File: src/rtl/regbank_arbiter.sv
// -----------------------------------------------------------------------------
// regbank_arbiter
//
// Owns the 8-byte peripheral register bank and arbitrates access to it from
// two masters:
//   * Port A (I2C slave application side) issues one-cycle strobes that cannot
//     be stalled. One access is buffered in a pending slot until it is granted.
//   * Port B (local dice/display logic) uses a req/ack handshake.
// At most one bank access completes per clock. Ties go round-robin.
//
// Handshake semantics (both ports):
//   Port A: a_wen/a_ren are single-cycle strobes sampled at the rising edge.
//           a_wen wins if both are high. The access completes with a one-cycle
//           a_rvalid pulse; a_rdata is valid only while a_rvalid=1 (a write
//           returns the written data).
//   Port B: b_req is raised with b_we/b_addr/b_wdata stable and held until
//           b_ack. b_ack is a one-cycle pulse; b_rdata is valid only while
//           b_ack=1. The b_ack cycle is never re-granted, so the requester may
//           drop b_req during or one cycle after the b_ack cycle.
//
// Ports:
//   clk, rst_n          clock, synchronous active-low reset
//   a_wen, a_ren        port A write/read strobes
//   a_addr, a_wdata     port A address / write data
//   a_rvalid, a_rdata   port A completion pulse / read data
//   a_overflow          sticky: a port A strobe was dropped
//   clr_ovf             clears a_overflow (a new drop in the same cycle wins)
//   b_req, b_we         port B request / write-not-read
//   b_addr, b_wdata     port B address / write data
//   b_ack, b_rdata      port B completion pulse / read data
//   bank_q              flat view of the bank, byte n at [8n+7:8n]
// -----------------------------------------------------------------------------
module regbank_arbiter (
    input  logic        clk,
    input  logic        rst_n,
    input  logic        a_wen,
    input  logic        a_ren,
    input  logic [2:0]  a_addr,
    input  logic [7:0]  a_wdata,
    output logic        a_rvalid,
    output logic [7:0]  a_rdata,
    output logic        a_overflow,
    input  logic        clr_ovf,
    input  logic        b_req,
    input  logic        b_we,
    input  logic [2:0]  b_addr,
    input  logic [7:0]  b_wdata,
    output logic        b_ack,
    output logic [7:0]  b_rdata,
    output logic [63:0] bank_q
);

    // -------------------------------------------------------------------------
    // State
    // -------------------------------------------------------------------------
    logic [7:0] bank [8];

    // Port A pending slot
    logic       pend_v;
    logic       pend_we;
    logic [2:0] pend_addr;
    logic [7:0] pend_wdata;

    // 1 = port B received the most recent grant. Resets to B so that A wins
    // the first tie.
    logic       last_grant_b;

    // -------------------------------------------------------------------------
    // Arbitration
    // -------------------------------------------------------------------------
    logic       a_strobe;
    logic       b_elig;
    logic       grant_a;
    logic       grant_b;
    logic       a_capture;
    logic       a_drop;

    // Shared access path: only one port is granted per edge, so a single
    // read/write datapath is muxed between the two.
    logic       acc_we;
    logic [2:0] acc_addr;
    logic [7:0] acc_wdata;
    logic [7:0] acc_result;

    always_comb begin
        a_strobe = a_wen | a_ren;

        // b_ack high means this request was just serviced; masking it lets the
        // requester drop b_req one cycle late without a duplicate access.
        b_elig   = b_req & ~b_ack;

        grant_a  = pend_v & (~b_elig | last_grant_b);
        grant_b  = b_elig & (~pend_v | ~last_grant_b);

        // The slot is free if empty or being drained at this very edge, which
        // makes back-to-back strobes lossless.
        a_capture = a_strobe & (~pend_v | grant_a);
        a_drop    = a_strobe & pend_v & ~grant_a;

        acc_we    = 1'b0;
        acc_addr  = 3'd0;
        acc_wdata = 8'h00;
        if (grant_a) begin
            acc_we    = pend_we;
            acc_addr  = pend_addr;
            acc_wdata = pend_wdata;
        end else if (grant_b) begin
            acc_we    = b_we;
            acc_addr  = b_addr;
            acc_wdata = b_wdata;
        end

        // Reads return the bank contents before this edge's write; writes
        // echo their own data.
        acc_result = acc_we ? acc_wdata : bank[acc_addr];
    end

    // -------------------------------------------------------------------------
    // Sequential
    // -------------------------------------------------------------------------
    always_ff @(posedge clk) begin
        if (!rst_n) begin
            for (int i = 0; i < 8; i++) begin
                bank[i] <= 8'h00;
            end
            pend_v       <= 1'b0;
            pend_we      <= 1'b0;
            pend_addr    <= 3'd0;
            pend_wdata   <= 8'h00;
            last_grant_b <= 1'b1;
            a_rvalid     <= 1'b0;
            a_rdata      <= 8'h00;
            b_ack        <= 1'b0;
            b_rdata      <= 8'h00;
            a_overflow   <= 1'b0;
        end else begin
            // Bank write
            if ((grant_a | grant_b) && acc_we) begin
                bank[acc_addr] <= acc_wdata;
            end

            // Completion pulses
            a_rvalid <= grant_a;
            b_ack    <= grant_b;
            if (grant_a) begin
                a_rdata <= acc_result;
            end
            if (grant_b) begin
                b_rdata <= acc_result;
            end

            // Round-robin history
            if (grant_a) begin
                last_grant_b <= 1'b0;
            end else if (grant_b) begin
                last_grant_b <= 1'b1;
            end

            // Pending slot: capture has priority over drain so that a strobe
            // arriving on the drain edge refills the slot.
            if (a_capture) begin
                pend_v     <= 1'b1;
                pend_we    <= a_wen;
                pend_addr  <= a_addr;
                pend_wdata <= a_wdata;
            end else if (grant_a) begin
                pend_v     <= 1'b0;
            end

            // Sticky overflow: a drop in the same cycle beats clr_ovf.
            if (a_drop) begin
                a_overflow <= 1'b1;
            end else if (clr_ovf) begin
                a_overflow <= 1'b0;
            end
        end
    end

    // -------------------------------------------------------------------------
    // Flat export
    // -------------------------------------------------------------------------
    for (genvar n = 0; n < 8; n++) begin : g_bank_q
        assign bank_q[8*n +: 8] = bank[n];
    end

endmodule

File: config.mk
export PLATFORM = asap7
export DESIGN_NAME = regbank_arbiter
export DESIGN_NICKNAME = d
export VERILOG_FILES = /design/src/rtl/regbank_arbiter.sv
export SDC_FILE = /design/constraint.sdc
export NUM_CORES = 1
export LEC_CHECK = 0
export BUFFER_PORTS_ARGS = -buffer_cell BUFx2_ASAP7_75t_R
export CORE_ASPECT_RATIO = 1.1
export CORE_MARGIN = 1
export CORE_UTILIZATION = 56
export CORNER = TC
export CTS_CLUSTER_SIZE = 16
export DETAILED_ROUTE_END_ITERATION = 16
export GPL_ROUTABILITY_DRIVEN = 0
export GPL_TIMING_DRIVEN = 0
export PLACE_DENSITY = 0.92
export RECOVER_POWER = 100
export SLEW_MARGIN = 20
export SYNTH_ARGS = -nofsm -noshare
export SYNTH_HDL_FRONTEND = slang
export SYNTH_SLANG_ARGS = --single-unit
export TNS_END_PERCENT = 5
File: constraint.sdc
# times in ps, capacitances in fF
create_clock -name clk -period 420 [get_ports clk]
set_input_delay 21 -clock clk [delete_from_list [all_inputs] [get_ports clk]]
set_output_delay 21 -clock clk [all_outputs]
set_load 0.5 [all_outputs]
==> run metrics, run 1 <==
status complete, no violations; Reg power frac 46.2%; CP required 475 ps; # H-tree levels 3; input/output buffers 109; critical path class flip-flop to flip-flop; worst hold slack 8.46 ps; Netlist cell types 35; Period minus WS final 388 ps; Hold/Removal Path Class input pin to flip-flop; design area 87.6 um^2; initial DRC count 176; largest net degree at the start of global routing 16; Post-Place Cells 781; CTS root buf BUFx4; share of cells above drive strength 1 38.7%; Cell Int Power 0.459 mW; die area 179 um^2; crit path max fanout 10; Reg clk slew, reported paths 30 ps; wire length per cell 2.39 um; Clock Sinks 97; final core occ 69.8%; final non-filler cell total 827; post-synthesis cell count 586; endpoints failing setup 0; die height 13.9 um; max frequency 2580 MHz; WL M4 287 um; Final ANT Viol Nets 0; WL M2 616 um; Final Total Pwr 0.629 mW; Synth Area per Inst 0.124 um^2; RSZ-0062 raised after global routing no; reg2reg start pend_v; max_slew headroom 66.0%; Total Wirelength 1980 um; CP Launch Type flip-flop; setup TNS 0 ps; DRC violations left 0; pwr/cell area 7190 nW/um^2; post-placement cell area 83.1 um^2; Pre-Repair DR Iteration Count 4; Hold Path Origin rst_n; Synth Cell Area 72.7 um^2; pre-CTS WS 65.1 ps; Worst Setup SP pend_v; crit path DAT 443 ps; switching part of the total power 27.1%; area grow syn2layout 20.6%; worst-case clock buffer depth 2; Least-Margin Pin Slew 109 ps; Antenna Cells 0; M3 WL 976 um; Die X 12.9 um; Max IR drop VDD 0.00460 V; critical path endpoint category flip-flop; Core Box Area 125 um^2; max cap viols 0; post-synthesis sequential area ratio 38.9%; Yosys reg bits 97; NumNets Final 765; CTS Buf Count 9; first-pass GRT wire length 2970 um; Initial Utilization 57.9%; Clock Latency Late Sink 67 ps; Tot GR Track Use 13.2%; DR vias/cell 7.79; Post-Syn Nets 615; gr ovfl total 0; hpwl dp 1450 um; post-CTS resize count 0; max-slew violations 0; combinational power share 21.0%; I/O pin cnt 112; CTS tree done; post-route clock period utilization 92.4%; Core Rows 43; power share of the clock group 32.8%; routed vias 6439; Pleak 83.4 nW; Final WS setup 31.8 ps; Hold Fails Final Rpt 0; Fin Clk Skew 5.52 ps; Sw Pwr 0.170 mW; number of global-route vias before repair 5919; Yosys warning count 1
## critical path, cell delays in order, from the launching register on
cell and delay [ps]:
DFFHQNx1 55, BUFx2 34, OA211x2 38, BUFx2 34
BUFx2 38, BUFx2 38, AO21x1 40, BUFx2 44
NAND2x1 19, OA211x2 29
## power by group through the flow
stage                     Combinational, mW  Clock (mW)  Sequential [mW]
after CTS                             0.131       0.205            0.291
after global routing                  0.136       0.212            0.291
after global placement                0.124           0            0.303
after detailed placement              0.126           0            0.303
final                                 0.132       0.206            0.291
after floorplan                      0.0972           0            0.302
## flip-flops by register name (all words and copies together), names as in the netlist, 3 cells and up
register    cells
bank           64
pend_wdata      8
b_rdata         8
pend_addr       3
a_rdata         8
## kinds of logic (layout without fill, tap and decap cells)
logic type / after synthesis / after routing / share of synthesized area [%]
compound gates: 184 / 184 / 29.0
simple gates: 172 / 172 / 21.7
flops: 97 / 97 / 38.9
buf+inv: 133 / 288 / 10.4
## worst paths after layout
path	to	slack, ps	depth (start not counted)
worst max-delay path	pend_addr[1]	32	9
worst min-delay path	a_rvalid	8	3
worst max register to register	pend_addr[1]	32	9
worst min register to register	a_rdata[5]	67	2
## layer usage
metal | share of wire [%] | GRT usage, %
M5 | 4.8 | 4.95
M3 | 49 | 27.2
M2 | 31 | 28.6
M6 | 0 | 0
M4 | 15 | 3.27
M7 | 0 | 0
## cells in the final DEF, fill, tap and decap left out, drive strengths merged, types with 8 or more instances in the layout
master	Yosys	routed
AND2	18	18
AND3	79	79
AO21	75	75
AO221	16	16
BUF	43	197
DFFHQN	97	97
INV	90	91
NAND2	30	30
OA21	31	31
OA211	13	13
OAI21	8	8
OR3	17	17
OR4	13	13
## Yosys cell counts
master     n  area (um^2)
DFFHQNx1  97         28.3
INVx1     90         3.94
AO21x1    75         6.56
AND3x1    72         6.30
BUFx2     34         2.48
OA21x2    31         3.16
NAND2x1   30         2.62
OR3x1     17         1.49
AND2x2    16         1.40
AO221x1   16         2.33
OA211x2   13         1.52
OR4x1     13         1.33
OAI21x1    8        0.933
AND3x2     7        0.714
AO222x2    6         1.05
AOI21x1    6        0.700
NOR2x1     6        0.525
AND4x2     5        0.583
AO211x2    5         1.17
AO22x1     5        0.656
AO32x1     5        0.583
AOI221x1   5         1.02
BUFx3      5        0.437
AOI22x1    4        0.583
BUFx6f     3        0.437
AND2x4     2        0.292
NAND3x1    2        0.321
AND4x1     1        0.102
AO22x2     1        0.146
AO33x2     1        0.146
AOI211x1   1        0.175
BUFx12f    1        0.262
OA222x2    1        0.175
OAI22x1    1        0.146
OR2x2      1       0.0875
## layout make-up
type	count	area, um^2
Clock inverter	1	0.0729
Tap cell	86	2.51
Buffer	43	3.44
Sequential cell	97	28.3
Multi-Input combinational cell	356	36.8
Timing Repair Buffer	139	10.1
Clock buffer	15	2.39
Fill cell	609	37.8
Inverter	90	3.94
## repair_timing
action | 4_1_cts | 5_1_grt
hold buffers | 29 | 1
setup buffers | 0 | 0
hold endpoints to repair | 16 | 1
Note: power is estimated with default switching activity, not from simulation.
==> run 2: changes to the inputs <==
--- a/config.mk
+++ b/config.mk
@@ -8,13 +8,13 @@
 export BUFFER_PORTS_ARGS = -buffer_cell BUFx2_ASAP7_75t_R
 export CORE_ASPECT_RATIO = 1.1
 export CORE_MARGIN = 1
-export CORE_UTILIZATION = 56
+export CORE_UTILIZATION = 51
 export CORNER = TC
 export CTS_CLUSTER_SIZE = 16
 export DETAILED_ROUTE_END_ITERATION = 16
 export GPL_ROUTABILITY_DRIVEN = 0
 export GPL_TIMING_DRIVEN = 0
-export PLACE_DENSITY = 0.92
+export PLACE_DENSITY = 0.89
 export RECOVER_POWER = 100
 export SLEW_MARGIN = 20
 export SYNTH_ARGS = -nofsm -noshare
==> constraint.sdc (replaced) <==
# times in ps, capacitances in fF
create_clock -name clk -period 320 [get_ports clk]
set_input_delay 16 -clock clk [delete_from_list [all_inputs] [get_ports clk]]
set_output_delay 16 -clock clk [all_outputs]
set_load 0.5 [all_outputs]
==> run metrics, run 2 (synthesized netlist as in run 1, its figures left out) <==
pwr/cell area 8670 nW/um^2; share of cells above drive strength 1 41.2%; Max IR drop VDD 0.00242 V; initial DRC count 184; CTS tree done; CP required 375 ps; Core Box Area 141 um^2; die height 14.5 um; Pleak 86.2 nW; M3 WL 1020 um; Initial Utilization 51.6%; DRC violations left 0; Least-Margin Pin Slew 107 ps; hold path endpoint pend_we; max cap viols 0; crit path max fanout 6; worst-case clock buffer depth 2; # H-tree levels 3; CP Launch Type flip-flop; Reg clk slew, reported paths 28 ps; routed vias 6537; Clock Sinks 97; reg2reg start b_ack; Core Rows 46; Hold/Removal Path Class input pin to flip-flop; failing checks negative setup slack; hpwl dp 1480 um; CTS root buf BUFx4; final core occ 63.5%; Period minus WS final 331 ps; RSZ-0062 raised after global routing yes; CTS Buf Count 9; DR vias/cell 7.74; gr ovfl total 0; Die X 13.4 um; crit path DAT 387 ps; post-route clock period utilization 104%; Final WS setup -11.5 ps; critical path endpoint category flip-flop; hold depth 4; Tot GR Track Use 12.7%; Total Wirelength 2030 um; design area 89.5 um^2; Hold Path Origin a_wen; endpoints failing setup 38; Clock Latency Late Sink 67 ps; WL M4 298 um; area grow syn2layout 23.2%; reg2reg path depth 9; commonest non-fill, non-tap cells in the layout BUFx2 (165), DFFHQNx1 (97), INVx1 (90), AO21x1 (73), AND3x1 (72); worst hold slack 5.23 ps; Hold Fails Final Rpt 0; commonest non-fill, non-tap cell in the layout BUFx2; die area 194 um^2; max_slew headroom 66.5%; max frequency 3020 MHz; Antenna Cells 0; NumNets Final 778; Pre-Repair DR Iteration Count 4; Fin Clk Skew 4.93 ps; max FFs per register 64; Reg-to-Reg End a_rdata[6]; reg-to-reg slack, setup -11 ps; I/O pin cnt 112; largest net degree at the start of global routing 15; wire length per cell 2.41 um; max-slew violations 0; Final ANT Viol Nets 0; Fill cells 706; Biggest register bank; post-placement cell area 83.3 um^2; first-pass GRT wire length 3060 um; critical path class flip-flop to flip-flop; Final Total Pwr 0.775 mW; input/output buffers 109; status finished, violations left; WL M2 637 um; number of global-route vias before repair 5942
-- run 2: changes by cell type in the layout (fill, tap and decap cells not counted), moves of 6 or more --
cell,previous run,this run
BUFx2,178,165
BUFx3,3,18
BUFx4f,1,8
BUFx6f,1,7
NAND2x1,30,22
NAND2x2,0,8
-- run 2: metrics by stage --
stage / TNS (ps) / setup slack, ps / cells
after floorplan: -15.1 / -1.66 / 586
after global placement: -1631 / -25.2 / 787
after detailed placement: -1928 / -29.7 / 787
after CTS: -207 / -10.3 / 843
after global routing: -301 / -12.0 / 845
final: -161 / -11.5 / 845
-- run 2: where the power goes --
group          internal [mW]  leakage [nW]  switching, mW
Clock                 0.0879          2.00          0.119
Sequential             0.375          21.5        0.00680
Combinational         0.0874          62.7         0.0998
-- run 2: how the worst max path moves through the flow --
| stage | from | endpoint | cells past startpoint |
|---|---|---|---|
| 2_1_floorplan | pend_v | a_rdata[6] | 9 |
| 3_3_place_gp | last_grant_b | a_rdata[3] | 8 |
| 3_5_place_dp | pend_v | a_rdata[5] | 10 |
| 4_1_cts | pend_v | a_rdata[7] | 10 |
| 5_1_grt | b_ack | a_rdata[3] | 9 |
| 6_report | b_ack | a_rdata[6] | 9 |
-- run 2: area by class of cell --
type / instances / area (um^2) / area share (%)
Multi-Input combinational cell: 356 / 37.6 / 42.0
Sequential cell: 97 / 28.3 / 31.6
Timing Repair Buffer: 154 / 11.6 / 13.0
Inverter: 90 / 3.94 / 4.40
Buffer: 41 / 3.73 / 4.17
Tap cell: 92 / 2.68 / 3.00
Clock buffer: 14 / 1.59 / 1.78
Clock inverter: 1 / 0.0729 / 0.0815
-- run 2: timing repair --
item                                   4_1_cts  5_1_grt
setup buffers                               11        2
setup endpoints to repair                   91       90
hold buffers                                31        1
resized for setup                           31        5
endpoints found under the hold margin       16        2
pin swaps                                   23        9
-- run 2: routing by layer --
| metal | vias up | part of all wire [%] | global-route usage [%] |
|---|---|---|---|
| M5 | 2 | 3.5 | 4.02 |
| M1 | 2378 | - | - |
| M6 | 0 | 0.049 | 0 |
| M4 | 90 | 15 | 3.92 |
| M2 | 3394 | 31 | 27.2 |
| M7 | - | 0 | 0 |
| M3 | 673 | 50 | 26.4 |
-- run 2: worst max-delay path, stage by stage, from the launching register on --
cell,delay [ps]
DFFHQNx1,61
OA211x2,55
BUFx6f,26
BUFx6f,17
AOI22x1,26
BUFx3,30
AND3x1,26
OA21x2,25
OR4x1,17
AND4x2,33
==> run 3: changes to the inputs <==
==> constraint.sdc (replaced) <==
# times in ps, capacitances in fF
create_clock -name clk -period 280 [get_ports clk]
set_input_delay 14 -clock clk [delete_from_list [all_inputs] [get_ports clk]]
set_output_delay 14 -clock clk [all_outputs]
set_load 0.5 [all_outputs]
==> run metrics, run 3 (synthesized netlist as in run 1, its figures left out) <==
status finished, violations left; failing checks negative setup slack; Final Total Pwr 0.949 mW; Max IR drop VDD 0.00319 V; hpwl dp 1480 um; input/output buffers 109; critical path endpoint category flip-flop; initial DRC count 127; max FFs per register 64; worst-case clock buffer depth 2; Die X 13.4 um; largest net degree at the start of global routing 17; Pleak 89.6 nW; crit path max fanout 10; Biggest register bank; Sw Pwr 0.270 mW; max cap viols 0; Tot GR Track Use 13.0%; die area 194 um^2; switching part of the total power 28.5%; worst hold slack 4.33 ps; CTS Buf Count 9; Period minus WS final 330 ps; Post-Place Cells 787; RSZ-0062 raised after global routing yes; final non-filler cell total 851; Reg clk slew, reported paths 31 ps; Hold/Removal Path Class input pin to flip-flop; Final WS setup -49.7 ps; Antenna Cells 0; die height 14.5 um; Clock Latency Late Sink 69 ps; Cell Int Power 0.679 mW; CTS root buf BUFx4; Final ANT Viol Nets 0; wire length per cell 2.45 um; commonest non-fill, non-tap cells in the layout BUFx2 (165), DFFHQNx1 (97), INVx1 (90), AO21x1 (74), AND3x1 (72); hold depth 3; post-route clock period utilization 118%; first-pass GRT wire length 3120 um; reg2reg path depth 8; Initial Utilization 51.6%; critical path class flip-flop to flip-flop; pwr/cell area 10400 nW/um^2; number of global-route vias before repair 6116; share of cells above drive strength 1 41.8%; max frequency 3030 MHz; routed vias 6597; Hold Fails Final Rpt 0; Pre-Repair DR Iteration Count 6; gr ovfl total 0; Reg power frac 45.9%; max-slew violations 0; endpoints failing setup 92; CTS tree done; area grow syn2layout 25.8%; pre-CTS WS -67.4 ps; Total Wirelength 2080 um; Core Box Area 141 um^2; max_slew headroom 67.0%; NumNets Final 783; DR vias/cell 7.75; commonest non-fill, non-tap cell in the layout BUFx2; # H-tree levels 3; I/O pin cnt 112; crit path DAT 395 ps; CP required 345 ps; Least-Margin Pin Slew 106 ps; Clock Sinks 97; Core Rows 46; CP Launch Type flip-flop; combinational power share 23.6%; power share of the clock group 30.5%; DRC violations left 0; Fin Clk Skew 6.15 ps
==> run 3: layout make-up <==
cell class	instances	area, um^2
buffer	40	4.46
clock buffer	13	1.97
clock inverter	3	0.292
fill	695	49.4
inverter	90	3.94
multi-input combinational	358	37.9
sequential	97	28.3
tap	92	2.68
timing repair buffer	158	11.9
==> run 3: critical path, stage by stage, from the launching register on <==
cell and delay [ps]:
DFFHQNx1 67, BUFx3 31, NAND3x2 23, AOI22x1 34
BUFx6f 32, OA21x2 27, AO222x2 45, OR4x1 42
AND3x2 20
==> run 3: stage by stage <==
step / cell area, um^2 / TNS, ps / util [%]
2_1_floorplan: 73.3 / -3025 / -
3_3_place_gp: 83.9 / -4593 / 59.6
3_5_place_dp: 83.9 / -4893 / 59.6
4_1_cts: 90.9 / -2326 / 64.5
5_1_grt: 91.4 / -3611 / 64.9
6_report: 91.4 / -3112 / 64.9
==> run 3: routing by layer <==
layer / vias up / wire length, um / GRT usage [%]
M7: - / 0 / 0
M6: 0 / 0 / 0
M5: 2 / 80 / 4.38
M4: 92 / 310 / 3.44
M3: 680 / 1060 / 27.8
M2: 3429 / 633 / 27.0
M1: 2394 / - / -
==> run 3: power groups by stage <==
stage | registers [mW] | clock network (mW) | logic [mW]
6_report | 0.436 | 0.290 | 0.224
5_1_grt | 0.437 | 0.300 | 0.231
4_1_cts | 0.436 | 0.289 | 0.216
3_5_place_dp | 0.454 | 0 | 0.192
3_3_place_gp | 0.454 | 0 | 0.190
2_1_floorplan | 0.453 | 0 | 0.149
==> run 3: repair_timing <==
item	CTS	global route
hold buffers	33	1
setup endpoints to repair	92	92
resized for setup	32	12
hold endpoints to repair	16	1
setup buffers	15	0
cloned	1	1
pin swaps	22	9
==> run 3: final timing paths <==
path	slack, ps	start	endpoint
worst max-delay path	-50	b_ack	b_rdata[4]
worst min-delay path	4	b_we	b_rdata[7]
worst max register to register	-50	b_ack	b_rdata[4]
worst min register to register	68	a_rdata[5]	a_rdata[5]
